<file path="config.mk">
export PLATFORM = ihp-sg13g2
export DESIGN_NAME = uart_tx_frame
export DESIGN_NICKNAME = d
export VERILOG_FILES = /design/src/rtl/uart_tx_frame.sv
export SDC_FILE = /design/constraint.sdc
export NUM_CORES = 1
export LEC_CHECK = 0
export BUFFER_PORTS_ARGS = -buffer_cell sg13g2_buf_2
export CAP_MARGIN = 20
export CORE_ASPECT_RATIO = 0.9
export CORE_MARGIN = 20
export CORE_UTILIZATION = 35
export DETAILED_ROUTE_END_ITERATION = 8
export SLEW_MARGIN = 25
export SYNTH_ARGS = -nofsm -noshare
export SYNTH_HDL_FRONTEND = slang
export SYNTH_SLANG_ARGS = --single-unit
</file>
<file path="constraint.sdc">
create_clock -name clk -period 1 [get_ports clk]
set_input_delay 0.15 -clock clk [delete_from_list [all_inputs] [get_ports clk]]
set_output_delay 0.15 -clock clk [all_outputs]
set_load 0.02 [all_outputs]
</file>
<file path="src/rtl/uart_tx_frame.sv">
// rtl/uart_tx_frame.sv - UART transmitter, LSB first, valid/ready input, zero-gap back-to-back frames
// Optional runtime parity compiled in with `define UART_TX_PARITY_EN.
module uart_tx_frame #(
  parameter int DATA_BITS    = 8,
  parameter int CLKS_PER_BIT = 434,
  parameter int STOP_BITS    = 1
) (
  input  logic                 clk,
  input  logic                 rst,
  input  logic [DATA_BITS-1:0] in_data,
  input  logic                 in_valid,
  output logic                 in_ready,
  input  logic [1:0]           parity_mode,
  output logic                 tx,
  output logic                 busy,
  output logic                 bit_tick,
  output logic                 frame_done
);

  localparam int MAX_BITS = (DATA_BITS > STOP_BITS) ? DATA_BITS : STOP_BITS;
  localparam int BW = $clog2(MAX_BITS + 1);
  localparam int CW = $clog2(CLKS_PER_BIT);
  localparam logic [CW-1:0] BAUD_LAST = CW'(CLKS_PER_BIT - 1);
  localparam logic [BW-1:0] DATA_LAST = BW'(DATA_BITS - 1);
  localparam logic [BW-1:0] STOP_LAST = BW'(STOP_BITS - 1);

  typedef enum logic [2:0] {
    IDLE,
    START,
    DATA,
`ifdef UART_TX_PARITY_EN
    PARITY,
`endif
    STOP
  } state_t;

  state_t               state, state_n;
  logic [CW-1:0]        baud_cnt;
  logic [BW-1:0]        bit_cnt;
  logic [DATA_BITS-1:0] shift;
  logic                 tx_q;
  logic                 tx_lvl;
  logic                 accept;

`ifdef UART_TX_PARITY_EN
  logic par_en;
  logic par_bit;

  always_ff @(posedge clk) begin
    if (rst) begin
      par_en  <= 1'b0;
      par_bit <= 1'b0;
    end else if (accept) begin
      par_en  <= (parity_mode == 2'b01) || (parity_mode == 2'b10);
      par_bit <= (^in_data) ^ (parity_mode == 2'b01);
    end
  end
`else
  logic unused_parity_mode;
  assign unused_parity_mode = ^parity_mode;
`endif

  assign busy       = (state != IDLE);
  assign bit_tick   = busy && (baud_cnt == BAUD_LAST);
  assign frame_done = bit_tick && (state == STOP) && (bit_cnt == STOP_LAST);
  assign in_ready   = (state == IDLE) || frame_done;
  assign accept     = in_valid && in_ready;
  assign tx         = tx_q;

  always_comb begin
    state_n = state;
    tx_lvl  = 1'b1;
    case (state)
      IDLE: begin
        tx_lvl = 1'b1;
        if (accept) state_n = START;
      end
      START: begin
        tx_lvl = 1'b0;
        if (bit_tick) state_n = DATA;
      end
      DATA: begin
        tx_lvl = shift[0];
        if (bit_tick && (bit_cnt == DATA_LAST)) begin
`ifdef UART_TX_PARITY_EN
          state_n = par_en ? PARITY : STOP;
`else
          state_n = STOP;
`endif
        end
      end
`ifdef UART_TX_PARITY_EN
      PARITY: begin
        tx_lvl = par_bit;
        if (bit_tick) state_n = STOP;
      end
`endif
      STOP: begin
        tx_lvl = 1'b1;
        if (frame_done) state_n = accept ? START : IDLE;
      end
      default: begin
        tx_lvl  = 1'b1;
        state_n = IDLE;
      end
    endcase
  end

  // tx is the registered line level of the current state, so it trails state by one clk
  always_ff @(posedge clk) begin
    if (rst) begin
      state    <= IDLE;
      baud_cnt <= '0;
      bit_cnt  <= '0;
      shift    <= '0;
      tx_q     <= 1'b1;
    end else begin
      state <= state_n;
      tx_q  <= tx_lvl;

      if (accept || (state == IDLE) || bit_tick) baud_cnt <= '0;
      else                                       baud_cnt <= baud_cnt + 1'b1;

      if (state_n != state) bit_cnt <= '0;
      else if (bit_tick)    bit_cnt <= bit_cnt + 1'b1;

      if (accept)                            shift <= in_data;
      else if (bit_tick && (state == DATA))  shift <= shift >> 1;
    end
  end

endmodule

</file>
# == Word-level counts from Yosys, hierarchy flattened ==
# Cells that the tools add are included.
# word_totals
inputBits,13
regBits,25
elab_cells,37
# op_classes
mux,9
eq_ne,6
reduce_logical,15
n_addsub,2
# op_table
cell,count
$mux 8,2
$mux 3,4
$pmux 3 s4,1
$add 9x1->9 const B,1
$eq 9x9->1 const B,1
$eq 3x2->1 const B,2
$logic_and 1x1->1,6
$add 4x1->4 const B,1
$eq 4x3->1 const B,1
$logic_not 4->1,1
$reduce_or 2->1,2
$eq 3x1->1 const B,1
$logic_not 3->1,1
$logic_or 1x1->1,3
$ne 3x3->1,1
$reduce_bool 3->1,1
$pmux 1 s2,1
$reduce_bool 2->1,1
$mux 1,1

# == Depth between registers and ports, before layout ==
# Gate-level depths: netlist of the first run.
# logic_depth
ltp_word,11
mapped_depth,6

# == Worst setup path before layout of the first run ==
# Ideal clock, no wire load.
# synth_path
kind,register -> register
startpoint,register state[0]
endpoint,register shift[0]
arrival_time_ns,0.963
stages_incl_launch_ff,7
path_slack_ns,-0.101
setup_ns,0.138
path_cell_list,dfrbpq_1 > nor2b_2 > nand4_1 > o21ai_1 > buf_4 > nand2_2 > a221oi_1
# synth_between
elab_chain_cells,7
elab_cells_between_ends,12
cone_classes,eq/ne (2); mux (1); reduce/logical (9)
# synth_lines
item,line,source
"start, declared",37,"state_t state, state_n;"
"start signal, assigned",118,state <= state_n;
$reduce_bool 3->1,63,assign busy = (state != IDLE);
$logic_and 1x1->1,64,assign bit_tick = busy && (baud_cnt == BAUD_LAST);
$logic_and 1x1->1 (2 in a row),65,assign frame_done = bit_tick && (state == STOP) && (bit_cnt == STOP_LAST);
$logic_or 1x1->1 (*),66,assign in_ready = (state == IDLE) || frame_done;
named net in_ready,12,"output logic in_ready,"
$logic_and 1x1->1 (*),67,assign accept = in_valid && in_ready;
$mux 8 or $reduce_bool 2->1 (tied branches),n/a,
"end signal, assigned",127,if (accept) shift <= in_data;
"end signal, assigned",128,else if (bit_tick && (state == DATA)) shift <= shift >> 1;
"end, declared",40,logic [DATA_BITS-1:0] shift;
# Mark *: on every way through the listed nets, which the timed path passes. The rest lies on a longest branch.
# A chain may end at the register's enable or synchronous reset.

# == Worst setup path after layout of the first run ==
# layout_path
startpoint,register baud_cnt[8]
endpoint,output port frame_done
# layout_between
elab_chain_cells,4
# layout_lines
item,line,source
"start, declared",38,logic [CW-1:0] baud_cnt;
"start signal, assigned",122,else baud_cnt <= baud_cnt + 1'b1;
$eq 9x9->1,64,
$logic_and 1x1->1,64,
$logic_and 1x1->1 (2 in a row),65,
"end, declared",17,output logic frame_done
# No other way between the ends.

==> impl_results.md, run 1 <==
- Status: finished, violations left
- Failing checks: negative setup slack
- Count of final max-slew check failures: 0
- Num Clock Sinks: 24
- RSZ-0062 raised after global routing: true
- Crit-path cells: nor2b_2 -> and3_2 -> buf_8 -> nand3_1 -> nor2_2 -> buf_8
- Hold Crit Depth: 2
- Static Leak: 0.222 µW
- Metal2 WL: 2430 µm
- Synth area leaders: dfrbpq_1, nor2_1, nor2b_1
- Area grow syn2layout: 36.5%
- Via density: 5.15
- Clock buffer count from CTS: 5
- Hold Vio Cnt, Final: 0
- Worst path arrival time: 1.06 ns
- Share of layout cells above drive strength 1: 0.264
- Worst Skew: 0.00604 ns
- CTS tree: built
- Max FO, Critical Path: 3
- Slew @ Worst Pin: 0.161 ns
- Synth cell types: 33
- Flop2flop setup slack: -0.19 ns
- Max IR drop VDD: 6240 µV
- CP most frequent cell: buf_8
- Most common cell in the netlist: dfrbpq_1
- Netlist Area Pre-Place: 2460 µm²
- Antenna violations before repair: 0
- Reg2Reg Depth: 10
- Ys Warns: 1
- Vias in the first global route: 1308
- Post-layout util: 0.505
- Reg-to-Reg End: bit_cnt[2]$_SDFFE_PP0P_
- Max_cap viols: 0
- Worst-path clk slew: 0.05 ns
- Post-Place Worst Slack: -0.0738 ns
- Worst EP required: 0.85 ns
- Number of port buffers: 15
- Crit path largest cell delay: 0.19 ns
- Worst r2r src: baud_cnt[8]$_SDFF_PP0_
- Yosys top cell area share: 0.478
- Max_slew headroom: 0.936
- Die area: 15300 µm²
- Startpoint Class: flop
- Routed wire per std cell: 18.0 µm
- Tap cells: 0
- Initial Util: 0.370
- Die Y: 120 µm
- Worst Hold Class: primary input to flop
- CTS Hold Bufs: 0
- Clock latency on the worst-skew pair: 0.20 ns
- Crit share post-route: 1.21
- Top Ports: 18
- Vias: 1211
- Largest net degree at the start of global routing: 9
- DRC errors left: 0
- Ant. Diodes: 0
- Clk root buf: buf_4
- Syn avg cell area: 16.6 µm²
- Synth Flop Type: dfrbpq_1
- Slowest cell on crit path: dfrbpq_1
- WL Metal3: 1740 µm
- Remaining Overflow, GRT: 0
- Setup crit end kind: output port
- GRT Total Usage: 0.0409
- Cell Pwr Density: 584 nW/µm²
- Hold endpoint: state[0]$_SDFF_PP0_
- Sequential share of the synthesized area: 0.478
- Final GP Congestion: 0.453
- Pre-antenna DRT Iters: 4
- Max-fanout violation count: 0
- Placed standard-cell area: 2990 µm²
- CTS Buffer Depth: 2
- Final wirelength: 4240 µm
- Worst path bufs/invs: 2
- Finish-stage setup viols: 26
- Crit path setup slack, layout: -0.206 ns
- Die span in x: 128 µm
- Delay-heaviest family, CP: simple AND/OR/NAND/NOR gates
- Tmin final: 1.21 ns
- Synth top cells by count: dfrbpq_1, nor2_1, nor2b_1, o21ai_1
- Number of nets in the layout: 247
- Cell taking the most area after synthesis: dfrbpq_1
- Post-DP HPWL: 3150 µm
- Peak Freq: 829 MHz
- Worst setup path category: flop to output port
- Row count: 20
- Syn Inst Count: 148
- #FFs+latches synth: 24
- Antenna-violating nets left: 0
- Post-route cell area: 3350 µm²
- H-tree Lvls: 2
- Iter 0 DRT Violations: 35
- First-pass GRT wire length: 7090 µm
- Min-Delay Startpoint: rst
- Metal4 wire len: 77 µm
- Area of the core: 6640 µm²
[kinds of logic (layout without fill, tap and decap cells)]
kind of cell           count (synthesis)  count (layout)  share of synthesized area
XOR/XNOR                              11              11                     0.0649
AND/OR/NAND/NOR                       71              71                      0.277
multiplexers                           1               1                    0.00738
AO/OA/AOI/OAI                         27              27                      0.120
flip-flops                            24              24                      0.478
other                                  1              24                    0.00295
buffers and inverters                 13              77                     0.0494
[where the power goes]
| group | internal (µW) | switching [µW] |
|---|---|---|
| clock network | 218 | 216 |
| logic | 95.1 | 88.3 |
| registers | 1330 | 10.3 |
| total | 1650 | 314 |
[cells in the final DEF (no fill, tap or decap), drive strengths merged]
| cell | netlist | routed |
|---|---|---|
| a21o | 2 | 2 |
| a21oi | 4 | 4 |
| a221oi | 7 | 7 |
| a22oi | 2 | 2 |
| and2 | 4 | 4 |
| and3 | 3 | 3 |
| buf | 6 | 70 |
| dfrbpq | 24 | 24 |
| inv | 7 | 7 |
| mux2 | 1 | 1 |
| nand2 | 6 | 6 |
| nand2b | 3 | 3 |
| nand3 | 5 | 5 |
| nand3b | 7 | 7 |
| nand4 | 5 | 5 |
| nor2 | 18 | 18 |
| nor2b | 14 | 14 |
| nor3 | 5 | 5 |
| o21ai | 12 | 12 |
| or3 | 1 | 1 |
| tiehi | 1 | 24 |
| xnor2 | 5 | 5 |
| xor2 | 6 | 6 |
[worst reg2reg max path, stage by stage, from the launching register on]
cell	delay [ns]
dfrbpq_1	0.19
nor2b_2	0.11
and3_2	0.16
buf_8	0.08
buf_1	0.08
buf_8	0.08
buf_8	0.06
nand2_2	0.07
buf_8	0.09
o21ai_1	0.09
a21oi_1	0.07
[metrics by stage]
| stage | hold WS (ns) | total power [µW] | std cells | TNS, ns |
|---|---|---|---|---|
| after floorplan | 0.290 | 1460 | 171 | -0.412 |
| after global placement | 0.333 | 1510 | 214 | -0.425 |
| after detailed placement | 0.333 | 1510 | 214 | -1.00 |
| after CTS | 0.124 | 1970 | 234 | -3.93 |
| after global routing | 0.131 | 2030 | 235 | -6.25 |
| final | 0.129 | 1960 | 235 | -3.93 |
[per-layer routing]
layer | GRT usage | up-vias | share of wire
Metal1 | - | 683 | -
Metal2 | 0.107 | 509 | 0.57
Metal3 | 0.0614 | 19 | 0.41
Metal4 | 0 | 0 | 0.018
Metal5 | 0 | - | 0
[how the worst max path moves through the flow]
stage | slack, ns | cells after the start | start | to
after floorplan | -0.05 | 6 | state[0]$_SDFF_PP0_ | shift[0]$_SDFFE_PP0P_
final | -0.21 | 6 | baud_cnt[8]$_SDFF_PP0_ | frame_done
after global routing | -0.28 | 10 | baud_cnt[7]$_SDFF_PP0_ | baud_cnt[2]$_SDFF_PP0_
after detailed placement | -0.07 | 5 | baud_cnt[8]$_SDFF_PP0_ | shift[2]$_SDFFE_PP0P_
after CTS | -0.21 | 6 | baud_cnt[5]$_SDFF_PP0_ | frame_done
after global placement | -0.06 | 5 | state[0]$_SDFF_PP0_ | in_ready
[registers in the layout (all words and copies together), names as in the netlist]
name      flops
baud_cnt      9
tx            1
state         2
shift         8
bit_cnt       4
[repair_timing]
action | 4_1_cts | 5_1_grt
endpoints found under the hold margin | 0 | 0
pin swaps | 20 | 9
setup buffers | 12 | 3
setup endpoints to repair | 26 | 27
gates resized for setup | 24 | 10
[cell type report]
class                   instances  area [µm²]
clock buffers                   8        94.3
fillers                       394        3290
inverters                       7        43.5
multi-input cells             110        1220
flip-flops and latches         24        1180
tie cells                      24         174
repair buffers                 62         642
No activity file was read; power rests on OpenSTA's default activity.
==> run 2, diff against run 1 <==
RECOVER_POWER = 50   (was unset)
==> run 2 against run 1 <==
  * The flow still finishes with violations (negative setup slack)
  * Sequential power barely moved
  * Sequential share of layout area barely moved
  * Critical endpoint unchanged
  * Hold slack did not move
  * Global-route usage did not move
==> impl_results.md, run 2 (synthesized netlist as in run 1, its figures left out) <==
- Status: finished, violations left
- Failing checks: negative setup slack
- Initial Util: 0.370 (unchanged)
- Slew @ Worst Pin: 0.161 ns (unchanged)
- CTS tree: built
- Reg power frac: 0.685 (about the same)
- CP most frequent cell: buf_8
- Worst-path clk slew: 0.05 ns (about the same)
- Slowest cell on crit path: dfrbpq_1
- Die area: 15300 µm² (unchanged)
- Static Leak: 0.222 µW (about the same)
- Max_slew headroom: 0.936 (unchanged)
- Peak Freq: 829 MHz (unchanged)
- Vias: 1212 (+0.083%)
- Clock buffer count from CTS: 5 (unchanged)
- Post-DP HPWL: 3150 µm (unchanged)
- Placed cells: 214 (unchanged)
- Share of layout cells above drive strength 1: 0.260 (-0.00426)
- Clk network pwr share: 0.222 (about the same)
- Worst path arrival time: 1.06 ns (about the same)
- Max IR drop VDD: 6240 µV (about the same)
- Iter 0 DRT Violations: 35 (unchanged)
- Top flop regs: baud_cnt (9), shift (8), bit_cnt (4)
- RSZ-0062 raised after global routing: true
- Worst Hold Class: primary input to flop
- H-tree Lvls: 2 (unchanged)
- Crit path setup slack, layout: -0.206 ns (unchanged)
- Setup crit end kind: output port
- Crit-path cells: nor2b_2 -> and3_2 -> buf_8 -> nand3_1 -> nor2_2 -> buf_8
- Clock latency on the worst-skew pair: 0.20 ns (about the same)
- Finish-stage setup viols: 26 (unchanged)
- GRT Total Usage: 0.0409 (unchanged)
- Largest Register: baud_cnt
- Worst setup path category: flop to output port
- Number of port buffers: 15 (unchanged)
- Area of the core: 6640 µm² (unchanged)
- Startpoint Class: flop
- CTS Hold Bufs: 0 (unchanged)
- Final wirelength: 4230 µm (-0.14%)
- Post-route cell area: 3350 µm² (about the same)
- Placed standard-cell area: 2990 µm² (unchanged)
- Max_cap viols: 0 (unchanged)
- Pre-antenna DRT Iters: 4 (unchanged)
- Delay-heaviest family, CP: simple AND/OR/NAND/NOR gates
- Remaining Overflow, GRT: 0 (unchanged)
- Psw: 314 µW (about the same)
- Commonest non-fill, non-tap cells in the layout: buf_1, tiehi, dfrbpq_1
- Hold Vio Cnt, Final: 0 (unchanged)
- Comb pwr share: 0.093 (about the same)
- Largest net degree at the start of global routing: 9 (unchanged)
- Number of nets in the layout: 247 (unchanged)
- Via density: 5.16 (about the same)
- Worst EP required: 0.85 ns (about the same)
- Tmin final: 1.21 ns (unchanged)
- Top Ports: 18 (unchanged)
- Area grow syn2layout: 36.4% (about the same)
- Antenna-violating nets left: 0 (unchanged)
- Worst path bufs/invs: 2 (unchanged)
- Row count: 20 (unchanged)
- Cell Pwr Density: 584 nW/µm² (about the same)
- Crit share post-route: 1.21 (unchanged)
- Num Clock Sinks: 24 (unchanged)
- Post-Place Worst Slack: -0.0738 ns (unchanged)
- First-pass GRT wire length: 7090 µm (unchanged)
- Die span in x: 128 µm (unchanged)
- Worst Skew: 0.00604 ns (unchanged)
- Max reg flops: 9 (unchanged)
- CTS Buffer Depth: 2 (unchanged)
- Commonest non-fill, non-tap cell in the layout: buf_1
- Hold_ws: 0.129 ns (unchanged)
- Max FO, Critical Path: 3 (unchanged)
- Die Y: 120 µm (unchanged)
- Count of final max-slew check failures: 0 (unchanged)
- Setup TNS Final: -3.93 ns (+0.0000900 ns)
- Vias in the first global route: 1308 (unchanged)
- Internal Power: 1640 µW (about the same)
- Max-fanout violation count: 0 (unchanged)
- Sw frac: 0.160 (about the same)
- Routed wire per std cell: 18.0 µm (-0.14%)
- Final GP Congestion: 0.453 (unchanged)
- Clk root buf: buf_4
- Tap cells: 0 (unchanged)
- Non-filler instance count after layout: 235 (unchanged)
- Crit path largest cell delay: 0.19 ns (about the same)
- Antenna violations before repair: 0 (unchanged)
- DRC errors left: 0 (unchanged)
- Ant. Diodes: 0 (unchanged)
## run 2: cell types whose count changed in the layout (fill, tap and decap cells not counted)
cell   change
buf_2      -1
buf_1      +1
## run 2: per-layer routing
| metal | vias to the layer above | routed length [µm] | GRT usage |
|---|---|---|---|
| Metal1 | 684 | - | - |
| Metal4 | 0 | 77 | 0 |
| Metal5 | - | 0 | 0 |
| Metal3 | 19 | 1730 | 0.0614 |
| Metal2 | 509 | 2420 | 0.107 |
## run 2: path summary, 6_finish.rpt
path	from	endpoint	slack (ns)	cells after the start
max reg2reg	baud_cnt[8]$_SDFF_PP0_	bit_cnt[2]$_SDFFE_PP0P_	-0.19	10
max	baud_cnt[8]$_SDFF_PP0_	frame_done	-0.21	6
min	rst	state[0]$_SDFF_PP0_	0.13	2
min reg2reg	shift[0]$_SDFFE_PP0P_	tx$_SDFF_PP1_	0.35	2
## run 2: area by class of cell
class | instances | area, µm²
multi-input cells | 110 | 1220
tie cells | 24 | 174
fillers | 395 | 3290
clock buffers | 8 | 94.3
repair buffers | 62 | 640
inverters | 7 | 43.5
flip-flops and latches | 24 | 1180
## run 2: timing repair
item / CTS / global route
pin swaps: 20 / 9
endpoints found under the setup margin: 26 / 27
endpoints found under the hold margin: 0 / 0
setup buffers: 12 / 3
gates resized for setup: 24 / 10
## run 2: stage by stage
step	power, µW	utilization
5_1_grt	2030	0.505
4_1_cts	1970	0.497
3_3_place_gp	1510	0.450
3_5_place_dp	1510	0.450
6_report	1960	0.505
2_1_floorplan	1460	-
## run 2: power groups by stage
stage               sequential [µW]  clock (µW)  combinational (µW)
finish                         1340         434                 183
global route                   1340         485                 201
detailed placement             1360           0                 155
floorplan                      1360           0                 101
global placement               1360           0                 155
CTS                            1340         453                 174
==> run 3, diff against run 2 <==
PLACE_DENSITY = 0.58   (was unset)
==> run 3 against run 2 <==
  * The flow still finishes with violations (negative setup slack)
  * Flip-flop and latch count did not move
  * Cell count increased by 1.7%
  * Critical path depth unchanged
  * Routed wire length rose by 5.7%
  * Sequential power about the same
  * Critical endpoint unchanged
  * First-iteration DRC count increased by 74%
  * Sequential share of layout area is 0.44 points higher
==> impl_results.md, run 3 (synthesized netlist as in run 1, its figures left out) <==
- Status: finished, violations left
- Failing checks: negative setup slack
- Slowest cell on crit path: dfrbpq_1
- Commonest non-fill, non-tap cells in the layout: buf_1, tiehi, dfrbpq_1
- Static Leak: 0.223 µW (+0.49%)
- Tmin final: 1.18 ns (-0.0240 ns)
- Row count: 20 (unchanged)
- Worst Hold Class: primary input to flop
- Commonest non-fill, non-tap cell in the layout: buf_1
- Antenna violations before repair: 0 (unchanged)
- Largest net degree at the start of global routing: 9 (unchanged)
- Vias: 1229 (+1.4%)
- Post-Place Worst Slack: -0.102 ns (-0.0283 ns)
- Flop2flop setup slack: -0.17 ns (+0.02 ns)
- Worst path arrival time: 1.03 ns (-0.03 ns)
- Hold_ws: 0.127 ns (-0.00145 ns)
- Worst r2r src: baud_cnt[4]$_SDFF_PP0_
- Share of layout cells above drive strength 1: 0.230 (-0.0294)
- Initial Util: 0.370 (unchanged)
- Max-fanout violation count: 0 (unchanged)
- Max_slew headroom: 0.938 (+0.00170)
- Clock latency on the worst-skew pair: 0.20 ns (about the same)
- Hold endpoint: state[1]$_SDFF_PP0_
- Final GP Congestion: 0.474 (+4.5%)
- Metal4 wire len: 48 µm (-38%)
- Setup TNS Final: -3.24 ns (+0.687 ns)
- Iter 0 DRT Violations: 61 (+74%)
- CTS Hold Bufs: 0 (unchanged)
- Area of the core: 6640 µm² (unchanged)
- Clock buffer count from CTS: 5 (unchanged)
- Max IR drop VDD: 11300 µV (+81%)
- Cell Pwr Density: 588 nW/µm² (+0.59%)
- H-tree Lvls: 2 (unchanged)
- First-pass GRT wire length: 7390 µm (+4.3%)
- GRT Total Usage: 0.0421 (+0.00121)
- Pre-antenna DRT Iters: 4 (unchanged)
- Metal2 WL: 2660 µm (+9.6%)
- Reg2Reg Depth: 9 (-1)
- Clk root buf: buf_4
- Count of final max-slew check failures: 0 (unchanged)
- Crit share post-route: 1.18 (-0.0240)
- Die Y: 120 µm (unchanged)
- Ant. Diodes: 0 (unchanged)
- CTS tree: built
- Peak Freq: 846 MHz (+2.0%)
- Die span in x: 128 µm (unchanged)
- Reg-to-Reg End: state[0]$_SDFF_PP0_
- Number of port buffers: 15 (unchanged)
- Setup crit end kind: output port
- Worst Skew: 0.00806 ns (+0.00202 ns)
- DRC errors left: 0 (unchanged)
- Num Clock Sinks: 24 (unchanged)
- Worst-path clk slew: 0.05 ns (about the same)
- Hold Crit Depth: 2 (unchanged)
- Area grow syn2layout: 34.9%
- Number of nets in the layout: 251 (+1.6%)
- WL Metal3: 1770 µm (+2.1%)
- Hold Vio Cnt, Final: 0 (unchanged)
- Largest Register: baud_cnt
- Post-DP HPWL: 3340 µm (+6.1%)
- Routed wire per std cell: 18.7 µm (+3.9%)
- Min-Delay Startpoint: rst
- Remaining Overflow, GRT: 0 (unchanged)
- Top Ports: 18 (unchanged)
- Vias in the first global route: 1332 (+1.8%)
- Tap cells: 0 (unchanged)
- RSZ-0062 raised after global routing: true
- Final wirelength: 4470 µm (+5.7%)
- Max_cap viols: 0 (unchanged)
- Top flop regs: baud_cnt (9), shift (8), bit_cnt (4)
- Max reg flops: 9 (unchanged)
- Startpoint Class: flop
- Slew @ Worst Pin: 0.156 ns (-0.00426 ns)
- Worst setup path category: flop to output port
- CP most frequent cell: buf_8
- Crit-path cells: nor2b_2 -> and3_2 -> buf_8 -> nand3_1 -> nor2_2 -> buf_8
- CTS Buffer Depth: 2 (unchanged)
- Crit path setup slack, layout: -0.182 ns (+0.0240 ns)
- Worst EP required: 0.85 ns (about the same)
- Finish-stage setup viols: 26 (unchanged)
- Worst path bufs/invs: 2 (unchanged)
- Via density: 5.14 (-0.29%)
- Die area: 15300 µm² (unchanged)
- Antenna-violating nets left: 0 (unchanged)
- Max FO, Critical Path: 3 (unchanged)
- Delay-heaviest family, CP: simple AND/OR/NAND/NOR gates
- Crit path largest cell delay: 0.18 ns (about the same)
-- run 3: layer usage --
layer | GRT usage | part of all wire | vias to the layer above
Metal2 | 0.107 | 0.59 | 530
Metal3 | 0.0659 | 0.40 | 12
Metal5 | 0 | 0 | -
Metal4 | 0 | 0.011 | 0
Metal1 | - | - | 687
-- run 3: final cells by class --
cell class | instances | area (µm²)
multi-input cells | 110 | 1210
inverters | 7 | 43.5
flip-flops and latches | 24 | 1180
clock buffers | 8 | 94.3
repair buffers | 66 | 617
tie cells | 24 | 174
fillers | 399 | 3320
-- run 3: how the worst max path moves through the flow --
| stage | depth (start not counted) | end | startpoint | slack [ns] |
|---|---|---|---|---|
| floorplan | 6 | shift[0]$_SDFFE_PP0P_ | state[0]$_SDFF_PP0_ | -0.05 |
| global placement | 5 | in_ready | baud_cnt[4]$_SDFF_PP0_ | -0.08 |
| detailed placement | 5 | shift[3]$_SDFFE_PP0P_ | baud_cnt[4]$_SDFF_PP0_ | -0.10 |
| CTS | 6 | frame_done | baud_cnt[8]$_SDFF_PP0_ | -0.19 |
| global route | 6 | frame_done | baud_cnt[4]$_SDFF_PP0_ | -0.26 |
| finish | 6 | frame_done | baud_cnt[4]$_SDFF_PP0_ | -0.18 |
-- run 3: what timing repair did --
| action | in CTS | in global routing |
|---|---|---|
| cloned | 0 | 0 |
| resized for setup | 13 | 12 |
| endpoints found under the setup margin | 26 | 27 |
| pin swaps | 12 | 13 |
| setup buffers | 9 | 6 |
-- run 3: report_power, final --
part           switching, µW  internal (µW)
clock network            215            218
logic                   86.7           87.0
registers               10.8           1330
total                    312           1640
-- run 3: stage by stage --
stage	std cells	area [µm²]	utilization	total power, µW
detailed placement	217	3010	0.453	1510
global placement	217	3010	0.453	1510
global route	239	3320	0.499	2020
finish	239	3320	0.499	1950
floorplan	171	2640	-	1460
CTS	234	3240	0.487	1960
